The PDK used here is IHP SG13G2 with a modified .lib file: the timing, capacitance and power values were changed, while the .lef, .gds and wire RC files are unchanged. All results below are for the modified .lib, and differ from what the original PDK gives.

===== src/rtl/sp1_fifo.sv =====
// Single-clock first-word-fall-through FIFO with sticky overflow/underflow flags.
// Dropped requests leave storage, pointers and count untouched.
module sp1_fifo #(
  parameter int DW    = 32,
  parameter int DEPTH = 4,
  parameter int AW    = 2
) (
  input  logic          clk,
  input  logic          rst,
  input  logic          wr_en,
  input  logic [DW-1:0] wr_d,
  input  logic          rd_en,
  output logic [DW-1:0] rd_q,
  output logic          full,
  output logic          empty,
  output logic [AW:0]   count,
  output logic          ovf,
  output logic          udf
);

  localparam int CW = AW + 1;

  logic [DW-1:0] mem_q [DEPTH];
  logic [DW-1:0] mem_d [DEPTH];
  logic [AW-1:0] wptr_q, wptr_d;
  logic [AW-1:0] rptr_q, rptr_d;
  logic [CW-1:0] count_q, count_d;
  logic          full_q, full_d;
  logic          empty_q, empty_d;
  logic          ovf_q, ovf_d;
  logic          udf_q, udf_d;
  logic          push_s;
  logic          pop_s;

  // Next-state: accept a request only when the FIFO can honour it.
  always_comb begin
    push_s  = wr_en & ~full_q;
    pop_s   = rd_en & ~empty_q;
    mem_d   = mem_q;
    wptr_d  = wptr_q;
    rptr_d  = rptr_q;
    count_d = count_q;
    ovf_d   = ovf_q | (wr_en & full_q);
    udf_d   = udf_q | (rd_en & empty_q);

    if (push_s) begin
      mem_d[wptr_q] = wr_d;
      wptr_d        = wptr_q + AW'(1);
    end else begin
      wptr_d = wptr_q;
    end

    if (pop_s) begin
      rptr_d = rptr_q + AW'(1);
    end else begin
      rptr_d = rptr_q;
    end

    case ({push_s, pop_s})
      2'b10:   count_d = count_q + CW'(1);
      2'b01:   count_d = count_q - CW'(1);
      default: count_d = count_q;
    endcase

    // Flags are registered so they never depend combinationally on wr_en/rd_en.
    full_d  = (count_d == CW'(DEPTH));
    empty_d = (count_d == CW'(0));
  end

  // Control state with synchronous active-low reset.
  always_ff @(posedge clk) begin
    if (!rst) begin
      wptr_q  <= '0;
      rptr_q  <= '0;
      count_q <= '0;
      full_q  <= 1'b0;
      empty_q <= 1'b1;
      ovf_q   <= 1'b0;
      udf_q   <= 1'b0;
    end else begin
      wptr_q  <= wptr_d;
      rptr_q  <= rptr_d;
      count_q <= count_d;
      full_q  <= full_d;
      empty_q <= empty_d;
      ovf_q   <= ovf_d;
      udf_q   <= udf_d;
    end
  end

  // Storage is not reset; stale words are hidden while empty.
  always_ff @(posedge clk) begin
    if (rst) begin
      mem_q <= mem_d;
    end else begin
      mem_q <= mem_q;
    end
  end

  // Head-of-queue output, forced to zero while empty.
  always_comb begin
    if (empty_q) begin
      rd_q = '0;
    end else begin
      rd_q = mem_q[rptr_q];
    end
  end

  assign full  = full_q;
  assign empty = empty_q;
  assign count = count_q;
  assign ovf   = ovf_q;
  assign udf   = udf_q;

endmodule


===== config.mk =====
export PLATFORM = ihp-sg13g2
export DESIGN_NAME = sp1_fifo
export DESIGN_NICKNAME = d
export VERILOG_FILES = /design/src/rtl/sp1_fifo.sv
export SDC_FILE = /design/constraint.sdc
export NUM_CORES = 1
export LEC_CHECK = 0
export ABC_AREA = 1
export BUFFER_PORTS_ARGS = -buffer_cell sg13g2_buf_4
export CAP_MARGIN = 20
export CORE_MARGIN = 30
export CORE_UTILIZATION = 45
export CTS_BUF_LIST = sg13g2_buf_16
export DETAILED_ROUTE_END_ITERATION = 8
export LIB_FILES = /design/modified/sg13g2_stdcell_typ_1p20V_25C.lib
export PLACE_DENSITY = 0.75
export SLEW_MARGIN = 20
export SYNTH_ARGS = -nofsm -noshare
export SYNTH_HDL_FRONTEND = slang
export SYNTH_SLANG_ARGS = --single-unit

===== constraint.sdc =====
create_clock -name clk -period 0.86 [get_ports clk]
set_input_delay 0.172 -clock clk [delete_from_list [all_inputs] [get_ports clk]]
set_output_delay 0.172 -clock clk [all_outputs]
set_load 0.02 [all_outputs]

===== ihp-sg13g2_excerpts/config.mk =====
# Excerpt of ihp-sg13g2/config.mk
# A value set with ?= is a default, which the design's own settings replace.
export DONT_USE_CELLS += \
sg13g2_lgcp_1 \
sg13g2_sighold \
sg13g2_slgcp_1 \
sg13g2_dfrbp_2
export IO_PLACER_V ?= Metal2
export IO_PLACER_H ?= Metal3
export CORE_MARGIN ?= 17.5
export PLACE_DENSITY ?= 0.65
export MIN_ROUTING_LAYER    ?= Metal2
export MAX_ROUTING_LAYER    ?= Metal5

===== ihp-sg13g2_excerpts/tech.lef =====
# Excerpt of ihp-sg13g2/lef/sg13g2_tech.lef
LAYER Metal2
  TYPE ROUTING ;
  DIRECTION VERTICAL ;
  PITCH 0.48 ;
  WIDTH 0.20 ;
END Metal2
LAYER Metal3
  TYPE ROUTING ;
  DIRECTION HORIZONTAL ;
  PITCH 0.42 ;
  WIDTH 0.20 ;
END Metal3
LAYER Metal4
  TYPE ROUTING ;
  DIRECTION VERTICAL ;
  PITCH 0.48 ;
  WIDTH 0.20 ;
END Metal4
LAYER Metal5
  TYPE ROUTING ;
  DIRECTION HORIZONTAL ;
  PITCH 0.42 ;
  WIDTH 0.20 ;
END Metal5
# Excerpt of ihp-sg13g2/lef/sg13g2_stdcell.lef
SITE CoreSite
  CLASS CORE ;
  SIZE 0.48 BY 3.78 ;
END CoreSite

===== ihp-sg13g2_excerpts/setRC.tcl =====
# Excerpt of ihp-sg13g2/setRC.tcl
# kohm/um and pF/um, for estimates until the routed wires are extracted.
set_layer_rc -layer Metal2 -resistance 2.53519E-03 -capacitance 1.69121E-04
set_layer_rc -layer Metal3 -resistance 1.54329E-03 -capacitance 1.82832E-04
set_layer_rc -layer Metal4 -resistance 6.31424E-04 -capacitance 1.66454E-04
set_layer_rc -layer Metal5 -resistance 6.84051E-04 -capacitance 8.57431E-05
set_wire_rc -signal -resistance 2.07259E-03 -capacitance 1.73072E-04
set_wire_rc -clock -resistance 2.48603E-03 -capacitance 1.44812E-04

===== ihp-sg13g2_excerpts/modified/cells.lib =====
/* Modified .lib (not the original IHP SG13G2 values) */
/* Excerpt of the modified library that the flow read. Cells: for some kinds of gate, the type with
   the most instances after synthesis of the first run. It also covers part of the worst setup path
   after synthesis of the first run. Delay tables are given for some arcs of that path, cut to the
   rows and columns near its slews and loads. Where several tables fit an arc's edges, the slowest
   sets its delay; tables that set no delay on this path are left out. The other tables are samples,
   cut to their first index points. Other cells, attributes and tables are omitted. */
/* /design/modified/sg13g2_stdcell_typ_1p20V_25C.lib (modified) */
library (sg13g2_stdcell_typ_1p20V_25C) {
  delay_model : table_lookup;
  capacitive_load_unit (1,pf);
  leakage_power_unit : "1pW";
  time_unit : "1ns";
  voltage_unit : "1V";
  input_threshold_pct_fall : 50;
  input_threshold_pct_rise : 50;
  nom_voltage : 1.2;
  output_threshold_pct_fall : 50;
  output_threshold_pct_rise : 50;
  slew_lower_threshold_pct_fall : 20;
  slew_lower_threshold_pct_rise : 20;
  slew_upper_threshold_pct_fall : 80;
  slew_upper_threshold_pct_rise : 80;
  power_lut_template (POWER_7x7ds1) {
    variable_1 : input_transition_time;
    variable_2 : total_output_net_capacitance;
  }
  lu_table_template (TIMING_DELAY_7x7ds1) {
    variable_1 : input_net_transition;
    variable_2 : total_output_net_capacitance;
  }
  power_lut_template (passive_POWER_7x1ds1) {
    variable_1 : input_transition_time;
  }
  cell (sg13g2_a21oi_1) {
    area : 9.072;
    pin (Y) {
      direction : "output";
      function : "!((A1*A2)+B1)";
      max_capacitance : 0.3;
      timing () {
        related_pin : "A1";
        timing_sense : negative_unate;
        timing_type : combinational;
        cell_fall (TIMING_DELAY_7x7ds1) {
          index_1 ("0.0186, 0.0966");
          index_2 ("0.001, 0.0234");
          values ( \
            "0.0315898, 0.107422", \
            "0.0549061, 0.14103" \
          );
        }
      }
    }
    pin (A1) {
      direction : "input";
      capacitance : 0.00274267;
    }
    pin (A2) {
      direction : "input";
      capacitance : 0.00277504;
    }
    pin (B1) {
      direction : "input";
      capacitance : 0.00261924;
    }
  }
  cell (sg13g2_a21oi_2) {
    area : 14.5152;
    cell_leakage_power : 119.052;
    pin (Y) {
      direction : "output";
      function : "!((A1*A2)+B1)";
      max_capacitance : 0.6;
      internal_power () {
        related_pin : "B1";
        rise_power (POWER_7x7ds1) {
          index_1 ("0.0186, 0.0966, 0.174");
          index_2 ("0.001, 0.0468");
          values ( \
            "0.00513491, 0.00631622", \
            "0.00511903, 0.00580526", \
            "0.00566114, 0.00552221" \
          );
        }
      }
    }
    pin (A1) {
      direction : "input";
      capacitance : 0.00528987;
    }
    pin (A2) {
      direction : "input";
      capacitance : 0.00553305;
    }
    pin (B1) {
      direction : "input";
      capacitance : 0.0051325;
    }
  }
  cell (sg13g2_and2_1) {
    area : 9.072;
    cell_leakage_power : 89.4465;
    pin (X) {
      direction : "output";
      function : "(A*B)";
      max_capacitance : 0.3;
      timing () {
        related_pin : "A";
        timing_sense : positive_unate;
        timing_type : combinational;
        cell_rise (TIMING_DELAY_7x7ds1) {
          index_1 ("0.0186, 0.0966, 0.174");
          index_2 ("0.001, 0.0234");
          values ( \
            "0.0556899, 0.113469", \
            "0.0827292, 0.141326", \
            "0.100473, 0.159764" \
          );
        }
      }
    }
    pin (A) {
      direction : "input";
      capacitance : 0.00223745;
    }
    pin (B) {
      direction : "input";
      capacitance : 0.00223179;
    }
  }
  cell (sg13g2_buf_16) {
    area : 45.36;
    cell_leakage_power : 1066.75;
    pin (X) {
      direction : "output";
      function : "A";
      max_capacitance : 4.8;
    }
    pin (A) {
      direction : "input";
      capacitance : 0.0168794;
    }
  }
  cell (sg13g2_buf_2) {
    area : 9.072;
    pin (X) {
      direction : "output";
      function : "A";
      max_capacitance : 0.6;
      timing () {
        related_pin : "A";
        timing_sense : positive_unate;
        timing_type : combinational;
        cell_fall (TIMING_DELAY_7x7ds1) {
          index_1 ("0.0186, 0.0966");
          index_2 ("0.001, 0.0468");
          values ( \
            "0.0579953, 0.11644", \
            "0.0924623, 0.152142" \
          );
        }
      }
    }
    pin (A) {
      direction : "input";
      capacitance : 0.00259307;
    }
  }
  cell (sg13g2_dfrbpq_1) {
    area : 48.9888;
    cell_leakage_power : 367.572;
    pin (Q) {
      direction : "output";
      function : "IQ";
      max_capacitance : 0.3;
      timing () {
        related_pin : "CLK";
        timing_sense : non_unate;
        timing_type : rising_edge;
        cell_fall (TIMING_DELAY_7x7ds1) {
          index_1 ("0.0186, 0.0966");
          index_2 ("0.001, 0.0234, 0.039");
          values ( \
            "0.132685, 0.179841, 0.209609", \
            "0.165029, 0.212294, 0.242179" \
          );
        }
      }
    }
    pin (CLK) {
      direction : "input";
      capacitance : 0.00290816;
      internal_power () {
        rise_power (passive_POWER_7x1ds1) {
          index_1 ("0.0186, 0.0966, 0.174");
          values ( \
            "0.0108259, 0.0104473, 0.0104732" \
          );
        }
      }
    }
    pin (D) {
      direction : "input";
      capacitance : 0.0014906;
    }
    pin (RESET_B) {
      direction : "input";
      capacitance : 0.00534099;
    }
    ff (IQ,IQN) {
      clear : "RESET_B'";
      clocked_on : "CLK";
      next_state : "D";
    }
  }
  cell (sg13g2_inv_1) {
    area : 5.4432;
    cell_leakage_power : 54.8128;
    pin (Y) {
      direction : "output";
      function : "!(A)";
      max_capacitance : 0.3;
      timing () {
        related_pin : "A";
        timing_sense : negative_unate;
        timing_type : combinational;
        cell_rise (TIMING_DELAY_7x7ds1) {
          index_1 ("0.0186, 0.0966");
          index_2 ("0.001, 0.0234, 0.039");
          values ( \
            "0.0232381, 0.0959335, 0.144795", \
            "0.0450117, 0.143938, 0.194746" \
          );
        }
      }
    }
    pin (A) {
      direction : "input";
      capacitance : 0.00235131;
    }
  }
  cell (sg13g2_mux2_1) {
    area : 18.144;
    cell_leakage_power : 231.559;
    pin (X) {
      direction : "output";
      function : "(!S*A0)+(S*A1)";
      max_capacitance : 0.3;
      timing () {
        related_pin : "S";
        timing_sense : negative_unate;
        timing_type : combinational;
        when : "(A0 * !A1)";
        cell_rise (TIMING_DELAY_7x7ds1) {
          index_1 ("0.0186, 0.0966, 0.174");
          index_2 ("0.001, 0.0234");
          values ( \
            "0.100539, 0.160779", \
            "0.129511, 0.189842", \
            "0.147529, 0.207837" \
          );
        }
      }
    }
    pin (A0) {
      direction : "input";
      capacitance : 0.00225225;
    }
    pin (A1) {
      direction : "input";
      capacitance : 0.00233653;
    }
    pin (S) {
      direction : "input";
      capacitance : 0.00409075;
    }
  }
  cell (sg13g2_nand2_2) {
    area : 10.8864;
    cell_leakage_power : 147.747;
    pin (Y) {
      direction : "output";
      function : "!(A*B)";
      max_capacitance : 0.6;
      timing () {
        related_pin : "A";
        timing_sense : negative_unate;
        timing_type : combinational;
        cell_rise (TIMING_DELAY_7x7ds1) {
          index_1 ("0.0186, 0.0966, 0.174");
          index_2 ("0.001, 0.0468, 0.078");
          values ( \
            "0.0186048, 0.0788907, 0.11836", \
            "0.0354644, 0.11771, 0.158549", \
            "0.0436107, 0.148296, 0.193969" \
          );
        }
      }
    }
    pin (A) {
      direction : "input";
      capacitance : 0.00609487;
    }
    pin (B) {
      direction : "input";
      capacitance : 0.00622731;
    }
  }
  cell (sg13g2_nor2_1) {
    area : 7.2576;
    pin (Y) {
      direction : "output";
      function : "!(A+B)";
      max_capacitance : 0.3;
      timing () {
        related_pin : "B";
        timing_sense : negative_unate;
        timing_type : combinational;
        cell_rise (TIMING_DELAY_7x7ds1) {
          index_1 ("0.0186, 0.0966");
          index_2 ("0.001, 0.0234");
          values ( \
            "0.028355, 0.134307", \
            "0.0466546, 0.16255" \
          );
        }
      }
    }
    pin (A) {
      direction : "input";
      capacitance : 0.00258458;
    }
    pin (B) {
      direction : "input";
      capacitance : 0.0024812;
    }
  }
  cell (sg13g2_nor2_2) {
    area : 10.8864;
    cell_leakage_power : 129.372;
    pin (Y) {
      direction : "output";
      function : "!(A+B)";
      max_capacitance : 0.3;
      internal_power () {
        related_pin : "B";
        rise_power (POWER_7x7ds1) {
          index_1 ("0.0186, 0.0966, 0.174");
          index_2 ("0.001, 0.0234");
          values ( \
            "0.00482606, 0.00574398", \
            "0.00477122, 0.00509809", \
            "0.00514251, 0.00502215" \
          );
        }
      }
    }
    pin (A) {
      direction : "input";
      capacitance : 0.00493282;
    }
    pin (B) {
      direction : "input";
      capacitance : 0.00476367;
    }
  }
  cell (sg13g2_o21ai_1) {
    area : 9.072;
    cell_leakage_power : 135.505;
    pin (Y) {
      direction : "output";
      function : "!((A1+A2)*B1)";
      max_capacitance : 0.3;
      timing () {
        related_pin : "A1";
        timing_sense : negative_unate;
        timing_type : combinational;
        cell_rise (TIMING_DELAY_7x7ds1) {
          index_1 ("0.0186, 0.0966");
          index_2 ("0.001, 0.0234, 0.039");
          values ( \
            "0.0487943, 0.163248, 0.241618", \
            "0.0696043, 0.186903, 0.265481" \
          );
        }
      }
    }
    pin (A1) {
      direction : "input";
      capacitance : 0.00266352;
    }
    pin (A2) {
      direction : "input";
      capacitance : 0.00263907;
    }
    pin (B1) {
      direction : "input";
      capacitance : 0.00253561;
    }
  }
  cell (sg13g2_tiehi) {
    area : 7.2576;
    cell_leakage_power : 30.775;
    pin (L_HI) {
      direction : "output";
      function : "1";
    }
  }
  cell (sg13g2_xnor2_1) {
    area : 14.5152;
    cell_leakage_power : 138.285;
    pin (Y) {
      direction : "output";
      function : "!(A^B)";
      max_capacitance : 0.3;
      timing () {
        related_pin : "A";
        timing_sense : non_unate;
        timing_type : combinational;
        cell_rise (TIMING_DELAY_7x7ds1) {
          index_1 ("0.0186, 0.0966, 0.174");
          index_2 ("0.001, 0.0234, 0.039");
          values ( \
            "0.0489565, 0.167773, 0.248712", \
            "0.073744, 0.196725, 0.277991", \
            "0.0891425, 0.22173, 0.303699" \
          );
        }
      }
    }
    pin (A) {
      direction : "input";
      capacitance : 0.00556557;
    }
    pin (B) {
      direction : "input";
      capacitance : 0.00503743;
    }
  }
}

# results with the modified .lib
# After elaboration in Yosys (flattened, before gate mapping)
# Cells that the tools add are included.
[word_totals]
regBits = 139
inputBits = 36
out_inout_bits = 39
wordCells = 42
[classes]
n_addsub = 4
magnitude_cmp = 3
eq_ne = 3
mux = 8
n_bitwise = 10
reduce_logical = 3
[ops]
columns = ["operator", "count"]
rows = [
  ["128-bit bitwise mux", 1],
  ["32-bit two-way mux", 4],
  ["32-bit binary-select mux with 2-bit select", 1],
  ["32-bit demux with 2-bit select", 1],
  ["3-bit greater-or-equal comparator (second input constant)", 2],
  ["2-bit NOT with 3-bit output", 2],
  ["3-bit one-hot mux with 2 select lines", 1],
  ["2-bit by 1-bit adder with 2-bit output (second input constant)", 2],
  ["1-bit bitwise AND", 4],
  ["3-bit by 1-bit adder with 3-bit output (second input constant)", 1],
  ["3-bit equality test (second input constant)", 1],
  ["3-bit logical NOT", 1],
  ["3-bit by 1-bit less-than comparator with 1-bit output (second input constant)", 1],
  ["3-bit by 1-bit subtractor with 3-bit output (second input constant)", 1],
  ["2-bit by 1-bit equality test with 1-bit output (second input constant)", 1],
  ["2-bit equality test (second input constant)", 1],
  ["1-bit NOT", 2],
  ["1-bit bitwise OR", 2],
  ["2-bit AND reduction", 1],
  ["1-bit logical AND", 1],
]

# Longest topological paths before layout
# Gate-level depths: netlist of the first run.
[logic_depth]
word_depth = 6
depth_mapped = 10
depth_no_buf = 9

# Worst setup path after synthesis of the first run
# No wires, ideal clock.
[synth_timing]
path_kind = "reg2out"
start = "register rptr_q[0]"
end = "output rd_q[16]"
arrival_ns = 0.616
setup_slack_ns = 0.072
stages_incl_launch_ff = 6
n_path_buf = 2
path_cell_list = "dfrbpq_1 -> buf_2 -> buf_2 -> mux2_1 -> a21oi_1 -> nor2_1"
[synth_via]
elab_chain_cells = 5
[synth_lines]
columns = ["element", "line", "source"]
rows = [
  ["start: declaration", "26", "logic [AW-1:0] rptr_q, rptr_d;"],
  ["start signal: assignment", "82", "rptr_q <= rptr_d;"],
  ["2-bit NOT with 3-bit output (not written as such)", "105", "rd_q = mem_q[rptr_q];"],
  ["32-bit binary-select mux with 2-bit select", "105", ""],
  ["32-bit two-way mux (not written as such) (2 in a row)", "105", ""],
  ["32-bit two-way mux", "102", "if (empty_q) begin"],
  ["end: declaration", "13", "output logic [DW-1:0] rd_q,"],
]
# Every way passes these cells. The select of a mux whose other input is x is not followed.

# Worst setup path after layout of the first run
[layout_timing]
start = "register rptr_q[0]"
end = "output rd_q[23]"
# The elaborated chain is that of the path after synthesis.

# The excerpt's cells in the synthesized netlist of the first run
[synth_cell_usage]
columns = ["cell_type", "count", "total_area_um2"]
rows = [
  ["dfrbpq_1", 139, 6809.4],
  ["a21oi_2", 96, 1393.5],
  ["nor2_2", 88, 958.0],
  ["inv_1", 73, 397.4],
  ["o21ai_1", 68, 616.9],
  ["a21oi_1", 67, 607.8],
  ["nor2_1", 58, 420.9],
  ["mux2_1", 32, 580.6],
  ["nand2_2", 29, 315.7],
  ["buf_16", 21, 952.6],
  ["buf_2", 8, 72.6],
  ["xnor2_1", 1, 14.5],
  ["and2_1", 1, 9.1],
  ["tiehi", 1, 7.3],
  ["types not in the excerpt (9)", 46, 529.8],
  ["all cells", 728, 13686.0],
]

# Cell delays on the worst setup path before layout of the first run
# No wires, ideal clock.
[synth_path_start]
path_kind = "reg2out"
launch_clock_arrival_ns = 0.0000
[synth_arcs]
columns = ["cell_type", "pins", "edges", "input_slew_ns", "fanout", "load_cap_pF", "arc_delay_ns"]
rows = [
  ["dfrbpq_1", "CLK -> Q", "rise -> fall", 0.0000, 1, 0.0026, 0.1282],
  ["buf_2", "A -> X", "fall -> fall", 0.0163, 8, 0.0203, 0.0816],
  ["buf_2", "A -> X", "fall -> fall", 0.0415, 10, 0.0405, 0.1189],
  ["mux2_1", "S -> X", "fall -> rise", 0.0695, 1, 0.0027, 0.1241],
  ["a21oi_1", "A1 -> Y", "rise -> fall", 0.0274, 1, 0.0024, 0.0391],
  ["nor2_1", "B -> Y", "fall -> rise", 0.0369, 1, 0.0200, 0.1245],
]
[synth_capture]
arrival_ns = 0.6164
required_ns = 0.6880
setup_slack_ns = 0.0716

# results with the modified .lib
==> out/results.ini, run 1 <==
[status]
outcome=finished, violations left
failed_checks=max-fanout violations, negative setup slack

[clock_tree]
cts_buffer_depth=3
clockRootBuffer=sg13g2_buf_16
cts_tree=done
ctsHoldBuffers=0
ctsHtreeMaxLevel=5
numCtsBuffers=49
clock_latency_ns=0.27
cts_sink_count=139
worst_setup_hold_path_clk_slew_ns=0.02

[cells_and_area]
postLayoutCellArea_sq_um=20460
final_cells=1090
relative_area_change_from_synthesis_to_final_layout_pct=49.50
diodes=0
design.final.nets=1117
layout-drive-gt1-share_pct=48.35

[floorplan]
die_y_um=234.4
floorplan.initialDensity_pct=45.30
num_rows=46
boundaryPins=75
placeableCoreArea_sq_um=30210
die_x_um=234.4
die-area_sq_um=54940
num_tap_cells=0

[grt]
wire_length_of_the_first_global_routing_pass_um=39570
antenna_found_initial=0
grt_pass1_vias=5973
grt_start_max_net_pins=17
grt_overflow_total=0
grt.total_usage_pct=6.235

[power_and_ir_drop]
share_seq_of_total_power_pct=41.9
clkPwrFrac_pct=38.3
switching_power_mw=6.063
pwr_density_cell_nw_per_um2=1379
power_frac_comb_pct=19.8
ir_drop_mv=24.21
total_power_mw=28.21
power.leakage_nw=537.3
cell_internal_pwr_mw=22.14
netSwitchingFraction_pct=21.50

[logic_synthesis]
synth-seq-cells=139
ys_top_cells_by_area=sg13g2_dfrbpq_1 (50%), sg13g2_a21oi_2 (10%), sg13g2_nor2_2 (7.0%), sg13g2_buf_16 (7.0%), sg13g2_o21ai_1 (4.5%)
synth.distinct_cells=23
ys_top_cells_by_count=sg13g2_dfrbpq_1 (139), sg13g2_a21oi_2 (96), sg13g2_nor2_2 (88)
synth_top_cell_area_share_pct=49.75
syn-cell-area_sq_um=13690
yosys_warnings=1
cell_taking_the_most_area_after_synthesis=sg13g2_dfrbpq_1
yosys.cell_count.top_type=sg13g2_dfrbpq_1
synth_seq_area_share_pct=49.75
avgSynthCellArea_sq_um=18.80
synthesis.instances=728
synth-main-ff-cell=sg13g2_dfrbpq_1

[sta]
max_slew.worst_pin.slew_ns=0.1511
worst_slew_margin_relative_to_its_limit_pct=93.97
layout_min_cycle_time_ns=1.185
drv_fanout=1
hold_viol=0
timing.final.crit_share_pct=137.8
timing.final.ws_setup_ns=-0.3254
fmax_ghz=0.8436
timing.clock.skew_ns=0.003010
count_of_endpoints_failing_setup_in_the_final_report=120
timing.final.max_slew_violations=0
grt_setup_unrepaired=yes

[critical_path]
timing.critical_path.fanout_max=8
start_kind=flop
worst-endpoint-required_ns=0.69
crit_path_end_kind=output pin
timing.setup.critical_path_class=flop to output pin
cp_data_arrival_time_ns=1.01

[routing]
wl_metal3_um=10720
ant_nets=0
average_detailed_routed_wire_length_per_instance_um=25.42
number_of_drc_markers_in_iteration_0=237
drt-pass1-iter-count=4
detailroute.via_count=5760
avgViaCountPerCell=5.284
routedLengthmetal2_um=16350
postRouteWirelength_um=27710
max_used_layer=Metal5
detailroute.wirelength.metal4_um=636
drcViolationCount=0

[min_path]
holdCritPathClass=input pin to flop

[placed_design]
place_congestion=0.5169
dpl_cell_area_sq_um=15970
io_buffers=74
detailed_placement_wirelength_estimate_um=18650
post-place-cells=1003

[flow_run]
max_cap_violations=0

==> routing by layer <==
| layer | vias to the layer above | GRT usage, % |
|---|---|---|
| Metal3 | 106 | 9.478 |
| Metal5 | - | 0 |
| Metal1 | 3089 | - |
| Metal2 | 2563 | 16.05 |
| Metal4 | 2 | 0.09561 |
==> cell usage in the layout, fill, tap and decap left out, types with 2 or more instances in the layout <==
cell type / n
sg13g2_o21ai_1: 68
sg13g2_buf_2: 14
sg13g2_dfrbpq_1: 135
sg13g2_dfrbpq_2: 4
sg13g2_buf_4: 71
sg13g2_nor2_1: 29
sg13g2_nand2_1: 5
sg13g2_nand2_2: 33
sg13g2_inv_4: 2
sg13g2_buf_1: 36
sg13g2_nor3_1: 7
sg13g2_buf_16: 87
sg13g2_a21oi_2: 139
sg13g2_mux2_1: 32
sg13g2_tiehi: 139
sg13g2_nor2b_1: 3
sg13g2_buf_8: 55
sg13g2_a21oi_1: 24
sg13g2_inv_1: 83
sg13g2_nor2_2: 117
sg13g2_nor3_2: 4
==> critical path, cell delays in order, from the launching register on <==
cell	delay, ns
sg13g2_dfrbpq_2	0.21
sg13g2_buf_16	0.10
sg13g2_buf_16	0.07
sg13g2_buf_16	0.06
sg13g2_mux2_1	0.14
sg13g2_a21oi_2	0.06
sg13g2_nor2_2	0.03
sg13g2_buf_8	0.07
==> cells by family after synthesis <==
logic type	synth area share, %
simple gates	14.07
compound gates	19.13
other cells	0.05303
xor+xnor	0.1061
buf+inv	12.65
mux	4.242
flops	49.75
==> registers in the layout, summed over array words and instances, names as in the netlist <==
signal,cells
mem_q,128
count,3
rptr_q,2
wptr_q,2
empty,1
full,1
ovf,1
udf,1
==> final timing paths <==
kind | slack, ns | start | end | cells after the start
worst max-delay path | -0.33 | rptr_q[0] | rd_q[23] | 7
worst min-delay path | 0.04 | wr_d[5] | mem_q[5] | 3
worst max register to register | -0.10 | full | mem_q[67] | 9
worst min register to register | 0.23 | ovf | ovf | 2
==> final cells by class <==
cell class | instances | area [sq um]
Fill cell | 1281 | 9752
Sequential cell | 139 | 6817
Multi-Input combinational cell | 463 | 5492
Timing Repair Buffer | 214 | 4440
Inverter | 75 | 420.9
Clock inverter | 11 | 59.88
Tie cell | 139 | 1009
Clock buffer | 49 | 2223
==> through the flow <==
| stage | setup slack, ns | utilization (%) | TNS, ns | hold WS [ns] |
|---|---|---|---|---|
| 3_5_place_dp | -0.1278 | 52.86 | -11.69 | 0.2276 |
| 5_1_grt | -0.3985 | 67.72 | -20.95 | 0.01437 |
| 4_1_cts | -0.3404 | 63.16 | -10.54 | 0.01492 |
| 2_1_floorplan | 0.07161 | - | 0 | 0.2236 |
| 3_3_place_gp | -0.1060 | 52.86 | -9.917 | 0.2247 |
| 6_report | -0.3254 | 67.72 | -12.65 | 0.04031 |
==> power by group through the flow <==
stage	sequential, mW	combinational (mW)	clock [mW]
2_1_floorplan	11.6	3.13	0
3_3_place_gp	11.7	4.41	0
3_5_place_dp	11.8	4.52	0
6_report	11.8	5.59	10.8
5_1_grt	12.0	6.08	11.2
4_1_cts	11.8	5.11	10.9
==> timing repair <==
action / in CTS / in global routing
setup endpoints to repair: 90 / 139
resized for setup: 100 / 112
endpoints found under the hold margin: 0 / 0
pin swaps: 15 / 20
setup buffers: 10 / 18
No activity file was read; power rests on OpenSTA's default activity.
==> run 2, diff against run 1 <==
--- a/config.mk
+++ b/config.mk
@@ -14,6 +14,7 @@
 export DETAILED_ROUTE_END_ITERATION = 8
 export LIB_FILES = /design/modified/sg13g2_stdcell_typ_1p20V_25C.lib
 export PLACE_DENSITY = 0.75
+export RECOVER_POWER = 100
 export SLEW_MARGIN = 20
 export SYNTH_ARGS = -nofsm -noshare
 export SYNTH_HDL_FRONTEND = slang
# results with the modified .lib
==> run 2 against run 1 <==
Compared with the run above: the run still ends with max-fanout violations, negative setup slack unresolved; cell count did not move; clock skew barely moved; utilization fell by 0.16 points; critical path type unchanged; largest cell class unchanged; highest routed layer is now Metal4.
==> out/results.ini, run 2 (same netlist as run 1, synthesis figures left out) <==
[status]
outcome=finished, violations left
failed_checks=max-fanout violations, negative setup slack

[routing]
number_of_drc_markers_in_iteration_0=215
ant_nets=0
drt-pass1-iter-count=4
average_detailed_routed_wire_length_per_instance_um=25.44
postRouteWirelength_um=27730
detailroute.via_count=5767
drcViolationCount=0
avgViaCountPerCell=5.291

[critical_path]
timing.setup.critical_path_class=flop to output pin
crit_path_end_kind=output pin
ff_to_ff_end=mem_q[67]
start_kind=flop
timing.critical_path.fanout_max=8
reg2reg_depth=9
cp_data_arrival_time_ns=1.01
timing.critical_path.cells=buf_16 > buf_16 > buf_16 > mux2_1 > a21oi_2 > nor2_2 > buf_8
critical_path.reg2reg.startpoint=full
critPathSlowestCell=sg13g2_dfrbpq_2
slowest_stage_delay_on_critical_path_ns=0.21
crit_path_frequent_cell=sg13g2_buf_16
rrSetupSlack_ns=-0.10
worst-endpoint-required_ns=0.69

[sta]
final.hold.worst_slack_ns=0.04018
timing.final.max_slew_violations=0
drv_fanout=1
hold_viol=0
max_slew.worst_pin.slew_ns=0.1801
timing.final.ws_setup_ns=-0.3265
grt_setup_unrepaired=yes
layout_min_cycle_time_ns=1.187
timing.final.crit_share_pct=138.0
final.setup.tns_ns=-13.21
count_of_endpoints_failing_setup_in_the_final_report=146
worst_slew_margin_relative_to_its_limit_pct=92.82
timing.clock.skew_ns=0.002847
fmax_ghz=0.8428

[placed_design]
post-place-cells=1003
place_congestion=0.5169
place_worst_setup_slack_ns=-0.1278
io_buffers=74
detailed_placement_wirelength_estimate_um=18650
dpl_cell_area_sq_um=15970

[floorplan]
num_tap_cells=0
num_rows=46
floorplan.initialDensity_pct=45.30
boundaryPins=75
die_x_um=234.4
die_y_um=234.4
die-area_sq_um=54940
placeableCoreArea_sq_um=30210

[cells_and_area]
flip_flop_count_of_the_largest_register_after_layout=128
design.final.nets=1117
postLayoutCellArea_sq_um=20410
n_fill_cell=1287
final_cell_mix=sg13g2_a21oi_2 (139), sg13g2_tiehi (139), sg13g2_dfrbpq_1 (137)
diodes=0
final_cells=1090
layout.core_utilization_pct=67.57
layout-drive-gt1-share_pct=47.52
relative_area_change_from_synthesis_to_final_layout_pct=49.16
largest_register=mem_q

[power_and_ir_drop]
pwr_density_cell_nw_per_um2=1381
netSwitchingFraction_pct=21.50
clkPwrFrac_pct=38.3
cell_internal_pwr_mw=22.12
switching_power_mw=6.059
share_seq_of_total_power_pct=41.9
power.leakage_nw=537.6
power_frac_comb_pct=19.8
ir_drop_mv=24.23
total_power_mw=28.18

[min_path]
holdCritPathClass=input pin to flop
hold-path-cell-count=3
worstHoldEndpoint=mem_q[5]
holdCritStartpoint=wr_d[5]

[clock_tree]
cts_tree=done
clockRootBuffer=sg13g2_buf_16
cts_buffer_depth=3
ctsHtreeMaxLevel=5
worst_setup_hold_path_clk_slew_ns=0.02
numCtsBuffers=49
clock_latency_ns=0.27
cts_sink_count=139

[grt]
wire_length_of_the_first_global_routing_pass_um=39570
antenna_found_initial=0
grt_pass1_vias=5973
grt_overflow_total=0
grt_start_max_net_pins=17
grt.total_usage_pct=6.235

[flow_run]
max_cap_violations=0

## run 2: cell count changes in the layout (fill, tap and decap cells not counted)
cell	before	now
sg13g2_nor3_1	7	8
sg13g2_buf_1	36	40
sg13g2_buf_4	71	67
sg13g2_nor3_2	4	3
sg13g2_dfrbpq_2	4	2
sg13g2_nor2_2	117	116
sg13g2_dfrbpq_1	135	137
sg13g2_nor2_1	29	30
sg13g2_nand2_2	33	32
sg13g2_nand2_1	5	6
## run 2: layout make-up
cell class | count | area [sq um] | area share (%)
Sequential cell | 139 | 6813 | 33.37
Timing Repair Buffer | 214 | 4411 | 21.61
Multi-Input combinational cell | 463 | 5478 | 26.83
Clock buffer | 49 | 2223 | 10.89
Inverter | 75 | 420.9 | 2.062
Clock inverter | 11 | 59.88 | 0.2933
Tie cell | 139 | 1009 | 4.942
## run 2: worst max-delay path by stage
stage               depth (start not counted)   endpoint      start  slack, ns
global placement                            9  mem_q[47]      wr_en      -0.11
finish                                      7   rd_q[23]  rptr_q[0]      -0.33
floorplan                                   5   rd_q[16]  rptr_q[0]       0.07
CTS                                         7   rd_q[23]  rptr_q[0]      -0.34
global route                                7    rd_q[0]  rptr_q[0]      -0.40
detailed placement                          9  mem_q[47]      wr_en      -0.13
## run 2: critical path: cells and delay by family, from the launching register on
kind	cells	cell delay, ns
AND/OR/NAND/NOR	1	0.03
flip-flops	1	0.21
multiplexers	1	0.14
AO/OA/AOI/OAI	1	0.06
buffers and inverters	4	0.30
## run 2: power groups by stage
stage / Combinational (mW) / Sequential (mW) / Clock [mW]
after floorplan: 3.13 / 11.6 / 0
after global placement: 4.41 / 11.7 / 0
after detailed placement: 4.52 / 11.8 / 0
after CTS: 5.11 / 11.8 / 10.9
after global routing: 6.06 / 11.9 / 11.2
final: 5.58 / 11.8 / 10.8
## run 2: routing by layer
metal	wire, um	global-route usage, %	share of wire, %
Metal2	16410	16.05	59
Metal3	10720	9.478	39
Metal4	599	0.09561	2.2
Metal5	0	0	0
## run 2: timing repair
| action | in CTS | in global routing |
|---|---|---|
| resized for setup | 100 | 112 |
| setup buffers | 10 | 18 |
| pin swaps | 15 | 20 |
| setup endpoints to repair | 90 | 139 |
| hold buffers | 0 | 0 |
==> run 3, diff against run 2 <==
--- a/config.mk
+++ b/config.mk
@@ -13,7 +13,6 @@
 export CTS_BUF_LIST = sg13g2_buf_16
 export DETAILED_ROUTE_END_ITERATION = 8
 export LIB_FILES = /design/modified/sg13g2_stdcell_typ_1p20V_25C.lib
-export PLACE_DENSITY = 0.75
 export RECOVER_POWER = 100
 export SLEW_MARGIN = 20
 export SYNTH_ARGS = -nofsm -noshare
# results with the modified .lib
==> run 3 against run 2 <==
Compared with the run above: the flow still finishes with violations (max-fanout violations, negative setup slack); utilization grew 0.37 points; final area grew 0.55%; cell count shrank 0.37%; clock skew grew 0.00088 ns; via count shrank 3.0%; largest cell class unchanged; largest power group unchanged.
==> out/results.ini, run 3 (same netlist as run 1, synthesis figures left out) <==
[placed_design]
post-place-cells=1003
io_buffers=74
place_worst_setup_slack_ns=-0.1592
detailed_placement_wirelength_estimate_um=17810
place_congestion=0.5156

[sta]
layout_min_cycle_time_ns=1.159
timing.clock.skew_ns=0.003725
timing.final.max_slew_violations=0
final.hold.worst_slack_ns=0.03704
timing.final.ws_setup_ns=-0.2991
grt_setup_unrepaired=yes
drv_fanout=1
fmax_ghz=0.8627
max_slew.worst_pin.slew_ns=0.2160
timing.final.crit_share_pct=134.8
hold_viol=0
count_of_endpoints_failing_setup_in_the_final_report=133
worst_slew_margin_relative_to_its_limit_pct=91.39

[power_and_ir_drop]
netSwitchingFraction_pct=21.12
clkPwrFrac_pct=38.5
pwr_density_cell_nw_per_um2=1367
power_frac_comb_pct=19.6
switching_power_mw=5.924
ir_drop_mv=16.18
power.leakage_nw=535.0
share_seq_of_total_power_pct=41.9
cell_internal_pwr_mw=22.13

[clock_tree]
clockRootBuffer=sg13g2_buf_16
cts_sink_count=139
numCtsBuffers=49
ctsHoldBuffers=0
worst_setup_hold_path_clk_slew_ns=0.02
clock_latency_ns=0.27
cts_buffer_depth=3
ctsHtreeMaxLevel=5
cts_tree=done

[floorplan]
num_tap_cells=0
die_y_um=234.4
floorplan.initialDensity_pct=45.30
placeableCoreArea_sq_um=30210
boundaryPins=75
num_rows=46
die_x_um=234.4
die-area_sq_um=54940

[min_path]
hold-path-cell-count=3
holdCritPathClass=input pin to flop
worstHoldEndpoint=mem_q[19]
holdCritStartpoint=wr_d[19]

[status]
outcome=finished, violations left
failed_checks=max-fanout violations, negative setup slack

[critical_path]
cp_data_arrival_time_ns=0.99
critical_path.reg2reg.startpoint=full
crit_path_end_kind=output pin
rrSetupSlack_ns=-0.06
timing.setup.critical_path_class=flop to output pin
start_kind=flop
ff_to_ff_end=mem_q[74]
worst-endpoint-required_ns=0.69
reg2reg_depth=8
timing.critical_path.fanout_max=8

[routing]
drcViolationCount=0
drt-pass1-iter-count=4
number_of_drc_markers_in_iteration_0=206
avgViaCountPerCell=5.151
wl_metal3_um=10820
routedLengthmetal2_um=14300
average_detailed_routed_wire_length_per_instance_um=23.35
detailroute.via_count=5594
postRouteWirelength_um=25360
ant_nets=0
detailroute.wirelength.metal4_um=209

[grt]
grt_overflow_total=0
antenna_found_initial=0
grt_pass1_vias=5963
grt.total_usage_pct=6.161
grt_start_max_net_pins=17
wire_length_of_the_first_global_routing_pass_um=38800

[cells_and_area]
layout.core_utilization_pct=67.94
final_cell_mix=sg13g2_tiehi (139), sg13g2_dfrbpq_1 (135), sg13g2_nor2_2 (130)
layout_commonest_cell=sg13g2_tiehi
relative_area_change_from_synthesis_to_final_layout_pct=49.98
flip_flop_count_of_the_largest_register_after_layout=128
n_fill_cell=1325
diodes=0
layout-drive-gt1-share_pct=48.07
design.final.nets=1113
final_cells=1086
largest_register=mem_q
multiInputGateArea_sq_um=5474
layout.area.seq_sq_um=6817

[flow_run]
max_cap_violations=0

[run 3: cell types whose count changed in the layout (fill, tap and decap cells not counted), moves of 2 or more]
| cell | delta |
|---|---|
| sg13g2_buf_4 | -4 |
| sg13g2_buf_1 | -3 |
| sg13g2_dfrbpq_2 | +2 |
| sg13g2_a21oi_1 | +14 |
| sg13g2_a21oi_2 | -14 |
| sg13g2_nor2_2 | +14 |
| sg13g2_dfrbpq_1 | -2 |
| sg13g2_buf_16 | +5 |
| sg13g2_nor3_1 | -2 |
| sg13g2_nor2_1 | -14 |
| sg13g2_nor3_2 | +2 |
[run 3: timing repair]
item / CTS / global route
setup buffers: 17 / 10
pin swaps: 10 / 15
gates resized for setup: 114 / 85
endpoints found under the setup margin: 80 / 158
[run 3: worst max path at each step]
stage,startpoint,to,cells past startpoint
CTS,rptr_q[0],rd_q[0],7
floorplan,rptr_q[0],rd_q[16],5
global placement,wr_en,mem_q[0],9
detailed placement,wr_en,mem_q[0],9
finish,rptr_q[0],rd_q[15],7
global route,rptr_q[0],rd_q[0],7
[run 3: power groups by stage]
| stage | clock network, mW | logic, mW | registers (mW) |
|---|---|---|---|
| after detailed placement | 0 | 4.62 | 11.8 |
| final | 10.8 | 5.51 | 11.7 |
| after global placement | 0 | 4.55 | 11.7 |
| after floorplan | 0 | 3.13 | 11.6 |
| after global routing | 11.2 | 6.02 | 11.9 |
| after CTS | 10.9 | 5.31 | 11.7 |
[run 3: metal layers]
layer / up-vias / global-route usage, % / part of all wire [%]
Metal1: 3080 / - / -
Metal2: 2450 / 15.38 / 56
Metal3: 58 / 9.796 / 43
Metal4: 6 / 0.03187 / 0.82
Metal5: - / 0 / 0.095
[run 3: stage by stage]
| step | setup TNS [ns] | total power, mW | instance area [sq um] |
|---|---|---|---|
| 2_1_floorplan | 0 | 14.72 | 14690 |
| 3_3_place_gp | -12.28 | 16.28 | 16210 |
| 3_5_place_dp | -14.09 | 16.38 | 16210 |
| 4_1_cts | -11.47 | 27.92 | 19570 |
| 5_1_grt | -20.44 | 29.13 | 20530 |
| 6_report | -11.02 | 28.05 | 20530 |
[run 3: layout make-up]
class / instances / share of cell area [%]
clock inverter: 11 / 0.2917
timing repair buffer: 210 / 22.05
clock buffer: 49 / 10.83
inverter: 75 / 2.042
tie: 139 / 4.915
sequential: 139 / 33.21
multi-input combinational: 463 / 26.67
[run 3: critical path, cell delays in order, from the launching register on]
cell and delay, ns:
sg13g2_dfrbpq_2 0.20, sg13g2_buf_8 0.11, sg13g2_buf_8 0.08, sg13g2_o21ai_1 0.04
sg13g2_a21oi_1 0.10, sg13g2_a21oi_2 0.04, sg13g2_nor2_2 0.04, sg13g2_buf_4 0.09
